File: src/rtl/data_memory_arbiter_pkg.sv
// Shared constants, grant FSM encodings and request payload for the data-memory arbiter.
package data_memory_arbiter_pkg;

    localparam int unsigned ADDR_W   = 48;
    localparam int unsigned DATA_W   = 64;
    localparam int unsigned MAX_WAIT = 4;
    localparam int unsigned CNT_W    = 3;
    localparam int unsigned MEM_AW   = 6;

    localparam logic [0:0] A_PRIO  = 1'b0;
    localparam logic [0:0] B_FORCE = 1'b1;

    typedef enum logic [1:0] {
        SEL_NONE = 2'd0,
        SEL_A    = 2'd1,
        SEL_B    = 2'd2
    } sel_e;

    typedef struct packed {
        logic              write;
        logic [ADDR_W-1:0] addr;
        logic [DATA_W-1:0] wdata;
    } req_t;

endpackage

File: src/rtl/data_memory_arbiter_if.sv
// Requester-side handshake bundle: one instance per arbiter port.
interface data_memory_arbiter_if;
    import data_memory_arbiter_pkg::*;

    logic              valid;
    req_t              req;
    logic              ready_c;
    logic              rvalid;
    logic [DATA_W-1:0] rdata;

    modport master (output valid, output req, input ready_c, input rvalid, input rdata);
    modport slave  (input valid, input req, output ready_c, output rvalid, output rdata);

endinterface

File: src/rtl/data_memory_arbiter_starve_counter.sv
// Saturating loss counter for port B; flags the edge on which it reaches MAX.
module data_memory_arbiter_starve_counter #(
    parameter int unsigned MAX = 4,
    parameter int unsigned W   = 3
) (
    input  logic clk,
    input  logic rst_n,
    input  logic inc_i,
    input  logic clear_i,
    output logic reach_c_o
);

    logic [W-1:0] cnt_q, cnt_d;

    always_comb begin
        cnt_d = cnt_q;
        if (clear_i) begin
            cnt_d = '0;
        end else if (inc_i && (cnt_q != W'(MAX))) begin
            cnt_d = cnt_q + W'(1);
        end
    end

    assign reach_c_o = inc_i && !clear_i && (cnt_q == W'(MAX - 1));

    always_ff @(posedge clk or negedge rst_n) begin
        if (!rst_n) begin
            cnt_q <= '0;
        end else begin
            cnt_q <= cnt_d;
        end
    end

endmodule

File: src/rtl/data_memory_arbiter.sv
// Two-port arbiter in front of the single-port data memory: A has priority,
// B is forced through after MAX_WAIT consecutive losses; reads return one cycle later.
module data_memory_arbiter
    import data_memory_arbiter_pkg::*;
(
    input  logic                  clk,
    input  logic                  rst_n,
    data_memory_arbiter_if.slave  a_if,
    data_memory_arbiter_if.slave  b_if,
    output logic                  mem_write_c_o,
    output logic                  mem_read_c_o,
    output logic [ADDR_W-1:0]     mem_addr_c_o,
    output logic [DATA_W-1:0]     mem_wdata_c_o,
    input  logic [DATA_W-1:0]     mem_rdata_i
);

    logic [0:0]        state_q, state_d;
    sel_e              sel_c;
    req_t              req_c;
    logic              reach_c;
    logic              a_rd_c, b_rd_c;
    logic              a_rvalid_q, b_rvalid_q;
    logic [DATA_W-1:0] a_rdata_q, b_rdata_q;

    data_memory_arbiter_starve_counter #(
        .MAX (MAX_WAIT),
        .W   (CNT_W)
    ) u_starve (
        .clk       (clk),
        .rst_n     (rst_n),
        .inc_i     (b_if.valid && !b_if.ready_c),
        .clear_i   (!b_if.valid || b_if.ready_c),
        .reach_c_o (reach_c)
    );

    // Grant selection and next-state; nothing is granted while reset is held.
    always_comb begin
        sel_c   = SEL_NONE;
        state_d = state_q;
        case (state_q)
            A_PRIO: begin
                if (a_if.valid)      sel_c = SEL_A;
                else if (b_if.valid) sel_c = SEL_B;
                if (reach_c) state_d = B_FORCE;
            end
            B_FORCE: begin
                if (b_if.valid)      sel_c = SEL_B;
                else if (a_if.valid) sel_c = SEL_A;
                if ((sel_c == SEL_B) || !b_if.valid) state_d = A_PRIO;
            end
            default: state_d = A_PRIO;
        endcase
        if (!rst_n) sel_c = SEL_NONE;
    end

    assign a_if.ready_c = (sel_c == SEL_A);
    assign b_if.ready_c = (sel_c == SEL_B);

    always_comb begin
        req_c = '0;
        case (sel_c)
            SEL_A:   req_c = a_if.req;
            SEL_B:   req_c = b_if.req;
            default: req_c = '0;
        endcase
    end

    assign mem_write_c_o = (sel_c != SEL_NONE) &&  req_c.write;
    assign mem_read_c_o  = (sel_c != SEL_NONE) && !req_c.write;
    assign mem_addr_c_o  = req_c.addr;
    assign mem_wdata_c_o = req_c.wdata;

    assign a_rd_c = (sel_c == SEL_A) && !a_if.req.write;
    assign b_rd_c = (sel_c == SEL_B) && !b_if.req.write;

    always_ff @(posedge clk or negedge rst_n) begin
        if (!rst_n) begin
            state_q <= A_PRIO;
        end else begin
            state_q <= state_d;
        end
    end

    // Read responses: data captured on the grant edge, rvalid pulses the following cycle.
    always_ff @(posedge clk or negedge rst_n) begin
        if (!rst_n) begin
            a_rvalid_q <= 1'b0;
            b_rvalid_q <= 1'b0;
            a_rdata_q  <= '0;
            b_rdata_q  <= '0;
        end else begin
            a_rvalid_q <= a_rd_c;
            b_rvalid_q <= b_rd_c;
            if (a_rd_c) a_rdata_q <= mem_rdata_i;
            if (b_rd_c) b_rdata_q <= mem_rdata_i;
        end
    end

    assign a_if.rvalid = a_rvalid_q;
    assign a_if.rdata  = a_rdata_q;
    assign b_if.rvalid = b_rvalid_q;
    assign b_if.rdata  = b_rdata_q;

endmodule

File: src/flat_wrapper.sv
// flat-port wrapper written by rule: the top's interface ports become plain ports
module data_memory_arbiter_flat import data_memory_arbiter_pkg::*;
  (clk, rst_n, mem_write_c_o, mem_read_c_o, mem_addr_c_o, mem_wdata_c_o, mem_rdata_i, a_if_valid, a_if_req, a_if_ready_c, a_if_rvalid, a_if_rdata, b_if_valid, b_if_req, b_if_ready_c, b_if_rvalid, b_if_rdata);
  data_memory_arbiter_if a_if_i ();
  data_memory_arbiter_if b_if_i ();
  input  logic clk;
  input  logic rst_n;
  output logic mem_write_c_o;
  output logic mem_read_c_o;
  output logic [ADDR_W-1:0] mem_addr_c_o;
  output logic [DATA_W-1:0] mem_wdata_c_o;
  input  logic [DATA_W-1:0] mem_rdata_i;
  input wire logic [$bits(a_if_i.valid)-1:0] a_if_valid;
  input wire logic [$bits(a_if_i.req)-1:0] a_if_req;
  output wire logic [$bits(a_if_i.ready_c)-1:0] a_if_ready_c;
  output wire logic [$bits(a_if_i.rvalid)-1:0] a_if_rvalid;
  output wire logic [$bits(a_if_i.rdata)-1:0] a_if_rdata;
  input wire logic [$bits(b_if_i.valid)-1:0] b_if_valid;
  input wire logic [$bits(b_if_i.req)-1:0] b_if_req;
  output wire logic [$bits(b_if_i.ready_c)-1:0] b_if_ready_c;
  output wire logic [$bits(b_if_i.rvalid)-1:0] b_if_rvalid;
  output wire logic [$bits(b_if_i.rdata)-1:0] b_if_rdata;
  assign a_if_i.valid = a_if_valid;
  assign a_if_i.req = a_if_req;
  assign a_if_ready_c = a_if_i.ready_c;
  assign a_if_rvalid = a_if_i.rvalid;
  assign a_if_rdata = a_if_i.rdata;
  assign b_if_i.valid = b_if_valid;
  assign b_if_i.req = b_if_req;
  assign b_if_ready_c = b_if_i.ready_c;
  assign b_if_rvalid = b_if_i.rvalid;
  assign b_if_rdata = b_if_i.rdata;
  data_memory_arbiter u_core (.clk(clk), .rst_n(rst_n), .a_if(a_if_i), .b_if(b_if_i), .mem_write_c_o(mem_write_c_o), .mem_read_c_o(mem_read_c_o), .mem_addr_c_o(mem_addr_c_o), .mem_wdata_c_o(mem_wdata_c_o), .mem_rdata_i(mem_rdata_i));
endmodule
File: config.mk
export PLATFORM = asap7
export DESIGN_NAME = data_memory_arbiter_flat
export DESIGN_NICKNAME = d
export VERILOG_FILES = /design/src/rtl/data_memory_arbiter_pkg.sv /design/src/rtl/data_memory_arbiter_if.sv /design/src/rtl/data_memory_arbiter_starve_counter.sv /design/src/rtl/data_memory_arbiter.sv /design/src/flat_wrapper.sv
export SDC_FILE = /design/constraint.sdc
export NUM_CORES = 1
export LEC_CHECK = 0
export BUFFER_PORTS_ARGS = -buffer_cell BUFx4_ASAP7_75t_R
export CAP_MARGIN = 20
export CORE_ASPECT_RATIO = 0.8
export CORE_MARGIN = 2
export CORE_UTILIZATION = 48
export CORNER = WC
export DETAILED_ROUTE_END_ITERATION = 8
export MAX_ROUTING_LAYER = M5
export PLACE_DENSITY_LB_ADDON = 0.3
export SLEW_MARGIN = 10
export SYNTH_ARGS = -nofsm -noshare
export SYNTH_HDL_FRONTEND = slang
export SYNTH_SLANG_ARGS = --single-unit
File: constraint.sdc
# times in ps, capacitances in fF
create_clock -name clk -period 710 [get_ports clk]
set_input_delay 71 -clock clk [delete_from_list [all_inputs] [get_ports clk]]
set_output_delay 71 -clock clk [all_outputs]
set_load 5 [all_outputs]
; Word-level counts from Yosys, hierarchy flattened
; Cells that the tools add are included.
[classes]
n_eq_ne = 5
n_bitwise = 1
n_reduce_logical = 18
add_sub_neg = 1
muxes = 13
[ops]
columns = operator, count
row1 = $pmux 113 s2, 1
row2 = $mux 2, 5
row3 = $logic_and 1x1->1, 8
row4 = $logic_not 1->1, 6
row5 = $mux 3, 2
row6 = $eq 2x2->1 const B, 2
row7 = $pmux 2 s2, 1
row8 = $reduce_bool 2->1, 2
row9 = $add 3x1->3 const B, 1
row10 = $eq 3x2->1 const B, 1
row11 = $mux 1, 3
row12 = $ne 3x3->1 const B, 1
row13 = $eq 2x1->1 const B, 1
row14 = $logic_or 1x1->1, 2
row15 = $pmux 1 s2, 1
row16 = $not 1->1, 1
[word_totals]
input_bits = 294
word_cells = 44
output_inout_bits = 246
reg_bits = 134

; Logic depth before layout (Yosys ltp)
; Gate-level depths: netlist (run 1).
[logic_depth]
word_depth = 12
ltp_mapped = 7
ltp_nobuf = 4

; Cells and area by module
; A second synthesis (run 1) with hierarchy kept.
[unflattened]
cells_unflattened = 849
area_unflattened_um2 = 111.741
[by_module_without_submodules]
columns = module, seq_area_each_um2, instances, area_per_inst_um2, cells_each
row1 = data_memory_arbiter, 49.659, 1, 109.306, 832
row2 = data_memory_arbiter_starve_counter, 1.137, 1, 2.435, 17

; Worst setup path before layout (run 1)
; No wires, ideal clock.
[synth_timing]
kind = flip-flop to output port
from = register u_core.state_q
to = output port mem_addr_c_o[39]
t_arrival_ps = 361.3
setup_slack_ps = 277.7
path_stages_with_launch = 7
n_path_buf = 2
cell_sequence = DFFASRHQNx1 AND2x4 OR2x4 INVx1 BUFx3 BUFx4f AO22x2
[synth_between]
elab_chain_cells = 5
[synth_rtl]
columns = item, line_no
row1 = from (decl), data_memory_arbiter.sv:17  ; logic [0:0] state_q, state_d;
row2 = from (signal assigned), data_memory_arbiter.sv:80  ; state_q <= state_d;
row3 = $not 1->1, -
row4 = $pmux 2 s2 *, data_memory_arbiter.sv:40  ; case (state_q)
row5 = $mux 2 *, data_memory_arbiter.sv:53  ; if (!rst_n) sel_c = SEL_NONE;
row6 = $eq 2x2->1 *, -
row7 = net b_if_ready_c, flat_wrapper.sv:20  ; output wire logic [$bits(b_if_i.ready_c)-1:0] b_if_ready_c;
row8 = $pmux 113 s2 *, data_memory_arbiter.sv:61  ; case (sel_c)
row9 = to (decl), flat_wrapper.sv:10  ; output logic [ADDR_W-1:0] mem_addr_c_o;
; The timed path passes the listed nets; every way through them passes the cells marked *.

; Worst setup path after layout (run 1)
[layout_timing]
from = register u_core.state_q
to = output port mem_wdata_c_o[1]
[layout_between]
elab_chain_cells = 5
[layout_rtl]
columns = item, line_no
row1 = $not 1->1, -
row2 = $pmux 2 s2 *, data_memory_arbiter.sv:40
row3 = $mux 2 *, data_memory_arbiter.sv:53
row4 = $eq 2x2->1 or $eq 2x1->1 (tied branches), data_memory_arbiter.sv:61
row5 = $pmux 113 s2 *, data_memory_arbiter.sv:61
row6 = to (decl), flat_wrapper.sv:11  ; output logic [DATA_W-1:0] mem_wdata_c_o;
; Every way passes the cells marked *; elsewhere a longest branch is shown, timed or not.

==> results of run 1 <==
-- where the power goes --
| part | switching, mW | leakage [nW] | internal, mW |
|---|---|---|---|
| clock | 0.0766 | 102 | 0.101 |
| combinational | 0.155 | 1780 | 0.155 |
| sequential | 0.00942 | 303 | 0.182 |
| total | 0.241 | 2190 | 0.437 |
-- timing repair --
item	CTS	global route
setup buffers	0	0
hold buffers	67	0
endpoints found under the hold margin	162	0
-- cells in the mapped netlist, types with 4 or more instances --
master,n
INVx1,136
DFFASRHQNx1,134
AND2x2,124
AO21x1,66
AO21x2,60
AO22x2,59
AO22x1,54
BUFx2,29
BUFx3,11
BUFx12f,7
BUFx6f,5
AND3x1,4
-- worst reg2reg max path, stage delays in order, from the launching register on --
cell and delay, ps:
DFFASRHQNx1 104, INVx1 34, AO211x2 86, BUFx3 117, AND2x2 76, AO21x1 26
-- worst paths after layout --
path                                                        end
max                                            mem_wdata_c_o[1]
min                           u_core.a_if.rdata[57]$_DFFE_PN0P_
max reg2reg                   u_core.a_if.rdata[41]$_DFFE_PN0P_
min reg2reg                   u_core.b_if.rdata[26]$_DFFE_PN0P_
max in group asynchronous     u_core.b_if.rdata[24]$_DFFE_PN0P_
min in group asynchronous  u_core.u_starve.cnt_q[1]$_DFFE_PN0P_
-- final cells by class --
class	instances	area, um^2
clock buffers	21	4.097
clock inverters	11	1.502
fillers	899	38.27
inverters	138	6.138
multi-input cells	388	41.38
flip-flops and latches	134	50.80
well taps	96	2.799
tie cells	134	5.861
repair buffers	620	61.21
-- cell usage in the layout, fill, tap and decap left out, drive strengths merged, types with 2 or more instances in the layout --
cell,n
AND2,127
AND3,4
AO21,126
AO22,113
BUF,641
CKINVDC,2
DFFASRHQN,134
INV,147
NAND2,3
OA21,3
OR2,3
TIEHI,134
-- per-stage QoR --
stage / power (mW) / instances
floorplan: 0.3723 / 847
global placement: 0.4967 / 1443
detailed placement: 0.4996 / 1443
CTS: 0.6800 / 1542
global route: 0.6977 / 1542
finish: 0.6808 / 1542
-- per-layer routing --
metal | GRT usage | up-vias | part of all wire
M1 | - | 3634 | -
M2 | 0.2711 | 5345 | 0.25
M3 | 0.2937 | 1172 | 0.42
M4 | 0.1328 | 373 | 0.20
M5 | 0.1196 | 0 | 0.13
M6 | - | 0 | 0
M7 | - | - | 0
-- registers in the layout, summed over array words and instances, names as in the netlist --
name,flops
u_core.a_if.rvalid,1
u_core.b_if.rdata,64
u_core.u_starve.cnt_q,3
u_core.a_if.rdata,64
u_core.state_q,1
u_core.b_if.rvalid,1
-- cell families after synthesis --
group | after synthesis | share of synthesized area
compound gates | 244 | 0.2714
buf+inv | 191 | 0.1136
simple gates | 142 | 0.1232
flops | 134 | 0.4882
xor+xnor | 2 | 0.003083
other cells | 1 | 0.0004204
==> metrics.md, run 1 <==
| Metric | Value |
|---|---|
| Outcome | `finished clean` |
| Syn_area_per_cell | `0.1457 um^2` |
| Buf/Inv on CP | `3` |
| Vias | `10520` |
| Final Hold Viols | `0` |
| Worst Tran Pin Value | `248.4 ps` |
| Setup TNS | `0 ps` |
| Critical Path Stages | `6` |
| Leak | `2187 nW` |
| Vias in the first global route | `9788` |
| WL M3 | `2056 um` |
| Worst Clk Skew | `6.523 ps` |
| Critical Path RT | `639 ps` |
| Crit path launch | `u_core.state_q$_DFF_PN0_` |
| Reg2reg start | `u_core.state_q$_DFF_PN0_` |
| Worst path cell trace | `INVx1, NAND2x1, AND3x1, BUFx3, AO22x1, BUFx4` |
| CTS tree | `done` |
| Initial detailed-routing violation count | `285` |
| DRT antenna net count | `0` |
| Synth-to-Final Area Change | `67.03%` |
| Total Routed Length | `4883 um` |
| Total global-route track usage | `0.2125` |
| Core area | `212.1 um^2` |
| WHS Path Cells | `3` |
| Kind of cell adding the most delay to the critical path | `buffers and inverters` |
| IO buf count | `539` |
| Final Util | `0.8195` |
| DP HPWL | `4102 um` |
| Grt total ovfl | `0` |
| Vias per std cell | `6.825` |
| WP data arrival | `595 ps` |
| FP Rows | `48` |
| Max clock buf depth | `2` |
| Pins Over Slew Limit | `0` |
| RSZ-0062 raised after global routing | `false` |
| Hold Path Origin | `mem_rdata_i[57]` |
| Routed length per instance | `3.167 um` |
| H-tree Lvls | `4` |
| Gpl congestion | `0.7722` |
| Clock sinks | `134` |
| Crit-path max cell delay | `99 ps` |
| Die W | `20.46 um` |
| CP endpoint kind | `output pin` |
| Cts bufs inserted | `17` |
| Fin crit share | `0.9381` |
| First-pass GRT wire length | `6736 um` |
| Post-layout instance area | `173.8 um^2` |
| Max_cap viols | `0` |
| Primary FF master, synth | `DFFASRHQNx1` |
| Placed cell areas | `163.3 um^2` |
| Top cells by area, synth | `DFFASRHQNx1, AND2x2, AO22x2` |
| I/O pin count | `540` |
| Worst hold margin | `14.31 ps` |
| Share of cells above drive strength 1 | `0.6307` |
| Endpoints failing setup | `0` |
| Worst Reg-to-Reg Cells | `5` |
| Initial core utilization | `0.4906` |
| Diode count | `0` |
| Largest net degree at the start of global routing | `70` |
| Post-CTS sizing | `0` |
| Die Y | `17.17 um` |
| Worst-Skew Late Latency | `122 ps` |
| Post-synthesis cell type count | `28` |
| DRC Markers | `0` |
| Max frequency | `1501 MHz` |
| Fin nets | `1727` |
| Reg2Reg Setup Slack | `235 ps` |
| Cell Pwr Density | `3917 mW/mm^2` |
| CP Launch Type | `flop` |
| Worst min path class | `primary input to flop` |
| Routed wl M4 | `991 um` |
| Ys async rst share | `1.000` |
| Synth top area share | `0.4882` |
| M2 Wirelength | `1204 um` |
| Setup WS post-layout | `43.93 ps` |
| Mapped Cells | `714` |
| Slowest CP cell | `BUFx3` |
| Crit path time final | `666.1 ps` |
| Synth Warn # | `1` |
| Die ar. | `351.3 um^2` |
| Worst-path clk slew | `24 ps` |
| Detailed Routing Iterations Pass 1 | `4` |
| Sequential area share after synthesis | `0.4882` |
| Worst slew margin | `0.2236` |
| Flops & latches, synth | `134` |
| Worst Setup Path Type | `flop to output pin` |
| Worst slack, placed | `162.0 ps` |
| Maximum fanout along the worst path | `36` |
| Max VDD drop | `2.882 mV` |
| Synth Cell Area | `104.0 um^2` |
| Clk root buf | `BUFx4` |
| Synth area leader | `DFFASRHQNx1` |
Power figures use the tool's default switching activity.
==> run 2: changes to the inputs <==
--- a/config.mk
+++ b/config.mk
@@ -9,11 +9,12 @@
 export CAP_MARGIN = 20
 export CORE_ASPECT_RATIO = 0.8
 export CORE_MARGIN = 2
-export CORE_UTILIZATION = 48
+export CORE_UTILIZATION = 49
 export CORNER = WC
+export CTS_BUF_LIST = BUFx2_ASAP7_75t_R
 export DETAILED_ROUTE_END_ITERATION = 8
 export MAX_ROUTING_LAYER = M5
-export PLACE_DENSITY_LB_ADDON = 0.3
+export PLACE_DENSITY_LB_ADDON = 0.25
 export SLEW_MARGIN = 10
 export SYNTH_ARGS = -nofsm -noshare
 export SYNTH_HDL_FRONTEND = slang
==> constraint.sdc (replaced) <==
# times in ps, capacitances in fF
create_clock -name clk -period 710 [get_ports clk]
set_input_delay 35.5 -clock clk [delete_from_list [all_inputs] [get_ports clk]]
set_output_delay 35.5 -clock clk [all_outputs]
set_load 5 [all_outputs]
==> metrics.md, run 2 (synthesis results as in run 1) <==
| Metric | Value |
|---|---|
| Outcome | `finished clean` |
| WP data arrival | `636 ps (+41 ps)` |
| Detailed Routing Iterations Pass 1 | `4 (unchanged)` |
| Worst Clk Skew | `10.30 ps (+3.776 ps)` |
| Grt total ovfl | `0 (unchanged)` |
| Combinational Power Share | `0.540 (+0.082)` |
| IO buf count | `539 (unchanged)` |
| Worst Setup Path Type | `flop to output pin` |
| Core area | `205.6 um^2 (-3.1%)` |
| Net load switching power | `0.2494 mW (+3.4%)` |
| Vias per std cell | `6.963 (+2.0%)` |
| Grt M3 use | `0.3528 (+0.05913)` |
| Reg2reg start | `u_core.state_q$_DFF_PN0_` |
| I/O pin count | `540 (unchanged)` |
| Post-route insts no fill | `1721 (+12%)` |
| Die Y | `17.03 um (-0.79%)` |
| Vias in the first global route | `10880 (+11%)` |
| Proportion of power drawn by the clock network | `0.156 (-0.104)` |
| Die W | `20.29 um (-0.83%)` |
| Worst slew margin | `0.1278 (-0.09577)` |
| Routing usage on M4 | `0.1343 (+0.001448)` |
| Max VDD drop | `3.086 mV (+7.1%)` |
| Sequential Power Share | `0.304 (+0.023)` |
| Worst Tran Pin Value | `279.1 ps (+30.65 ps)` |
| Synth-to-Final Area Change | `76.77%` |
| Leak | `2293 nW (+4.8%)` |
| Internal power | `0.3804 mW (-13%)` |
| Max clock buf depth | `2 (unchanged)` |
| CP endpoint kind | `output pin` |
| Post-placement cell count | `1435 (-0.55%)` |
| DRT antenna net count | `0 (unchanged)` |
| Clk root buf | `BUFx2` |
| First-pass GRT wire length | `7359 um (+9.2%)` |
| Setup crit end | `mem_addr_c_o[17]` |
| Fin crit share | `0.9458 (+0.007647)` |
| Crit path launch | `u_core.state_q$_DFF_PN0_` |
| DRC Markers | `0 (unchanged)` |
| Net Sw Frac | `0.3946 (+0.04040)` |
| Total Routed Length | `5637 um (+15%)` |
| Worst min path class | `primary input to flop` |
| Clock sinks | `134 (unchanged)` |
| Worst-path clk slew | `59 ps (+35 ps)` |
| Routed length per instance | `3.275 um (+3.4%)` |
| Pins Over Slew Limit | `0 (unchanged)` |
| Die ar. | `345.6 um^2 (-1.6%)` |
| Gpl congestion | `0.9051 (+17%)` |
| Endpoints failing setup | `0 (unchanged)` |
| Reg2Reg Setup Slack | `214 ps (-21 ps)` |
| H-tree Lvls | `4 (unchanged)` |
| Commonest cells after routing, fill and taps aside | `BUFx4, BUFx2, INVx1, DFFASRHQNx1, TIEHIx1` |
| RSZ-0062 raised after global routing | `false` |
| Maximum fanout along the worst path | `31 (-14%)` |
| Initial detailed-routing violation count | `406 (+42%)` |
| RR Endpoint | `u_core.a_if.rdata[58]$_DFFE_PN0P_` |
| Max_cap viols | `0 (unchanged)` |
| Most common cell after layout, fill and taps aside | `BUFx4` |
| Vias | `11980 (+14%)` |
| Crit path time final | `671.5 ps (+5.429 ps)` |
| Global Route M2 Usage | `0.2977 (+0.02657)` |
| Max frequency | `1489 MHz (-0.81%)` |
| Diode count | `0 (unchanged)` |
| Share of cells above drive strength 1 | `0.6718 (+0.04108)` |
| FP Rows | `47 (-2.1%)` |
| Final Util | `0.8946 (+0.07510)` |
| Final Power | `0.6321 mW (-7.2%)` |
| Grt peak-use layer | `M3` |
| Critical Path RT | `675 ps (+35 ps)` |
| Worst Reg-to-Reg Cells | `6 (+1)` |
| Fin nets | `1908 (+10%)` |
| CTS tree | `done` |
| DP HPWL | `4080 um (-0.53%)` |
| Total global-route track usage | `0.2348 (+0.02236)` |
| Initial core utilization | `0.5061 (+0.01545)` |
| Largest net degree at the start of global routing | `73 (+4.3%)` |
| Cts bufs inserted | `17 (unchanged)` |
| Final Hold Viols | `0 (unchanged)` |
| CP Launch Type | `flop` |
| Cell Pwr Density | `3437 mW/mm^2 (-12%)` |
| Worst-Skew Late Latency | `126 ps (+4 ps)` |
| Setup TNS | `0 ps (unchanged)` |
## run 2: cell types whose count changed in the layout (fill, tap and decap cells not counted), moves of 2 or more
cell and change:
BUFx3 -2, BUFx10 -17, BUFx2 +203, INVx4 -2
BUFx8 -3, INVx2 +4
## run 2: what timing repair did
item                                    CTS  global route
endpoints found under the setup margin    0             0
hold buffers                            210            44
setup buffers                             0             0
hold endpoints to repair                170            61
## run 2: how the worst min path moves through the flow
stage / start / to / slack, ps / depth (start not counted)
floorplan: rst_n / u_core.a_if.rdata[0]$_DFFE_PN0P_ / 7 / 0
global placement: rst_n / u_core.b_if.rdata[55]$_DFFE_PN0P_ / 63 / 1
detailed placement: rst_n / u_core.b_if.rdata[55]$_DFFE_PN0P_ / 63 / 1
CTS: mem_rdata_i[6] / u_core.a_if.rdata[6]$_DFFE_PN0P_ / 0.01 / 4
global route: mem_rdata_i[39] / u_core.b_if.rdata[39]$_DFFE_PN0P_ / 5 / 5
finish: b_if_req[112] / u_core.b_if.rvalid$_DFF_PN0_ / 15 / 3
## run 2: critical path, cell delays in order, from the launching register on
cell and delay, ps:
DFFASRHQNx1 107, INVx1 29, NAND2x1 33, AND3x1 95, BUFx2 119, AO22x2 70
BUFx4 45
## run 2: final cells by class
type	instances	area, um^2
Tie cell	134	5.861
Multi-Input combinational cell	388	41.38
Sequential cell	134	50.80
Tap cell	94	2.741
Inverter	138	6.138
Clock inverter	12	1.166
Clock buffer	20	1.458
Timing Repair Buffer	801	74.37
Fill cell	666	21.67
## run 2: through the flow
step | setup slack, ps | instance area [um^2] | hold WS, ps
5_1_grt | 15.48 | 183.9 | 5.270
4_1_cts | 54.07 | 180.7 | 0.01012
6_report | 38.50 | 183.9 | 15.01
3_3_place_gp | 199.3 | 162.7 | 63.07
2_1_floorplan | 313.2 | 109.9 | 7.252
3_5_place_dp | 199.0 | 162.7 | 62.78
## run 2: metal layers
layer  up-vias  routed length (um)
M1        3996                   -
M2        5940                1247
M3        1639                2559
M4         408                1157
M5           0                 673
M6           0                   0
M7           -                   0
## run 2: power groups by stage
stage | logic, mW | registers [mW] | clock network (mW)
floorplan | 0.179 | 0.193 | 0
global placement | 0.303 | 0.194 | 0
detailed placement | 0.305 | 0.194 | 0
CTS | 0.330 | 0.190 | 0.0938
global route | 0.350 | 0.193 | 0.102
finish | 0.341 | 0.192 | 0.0988
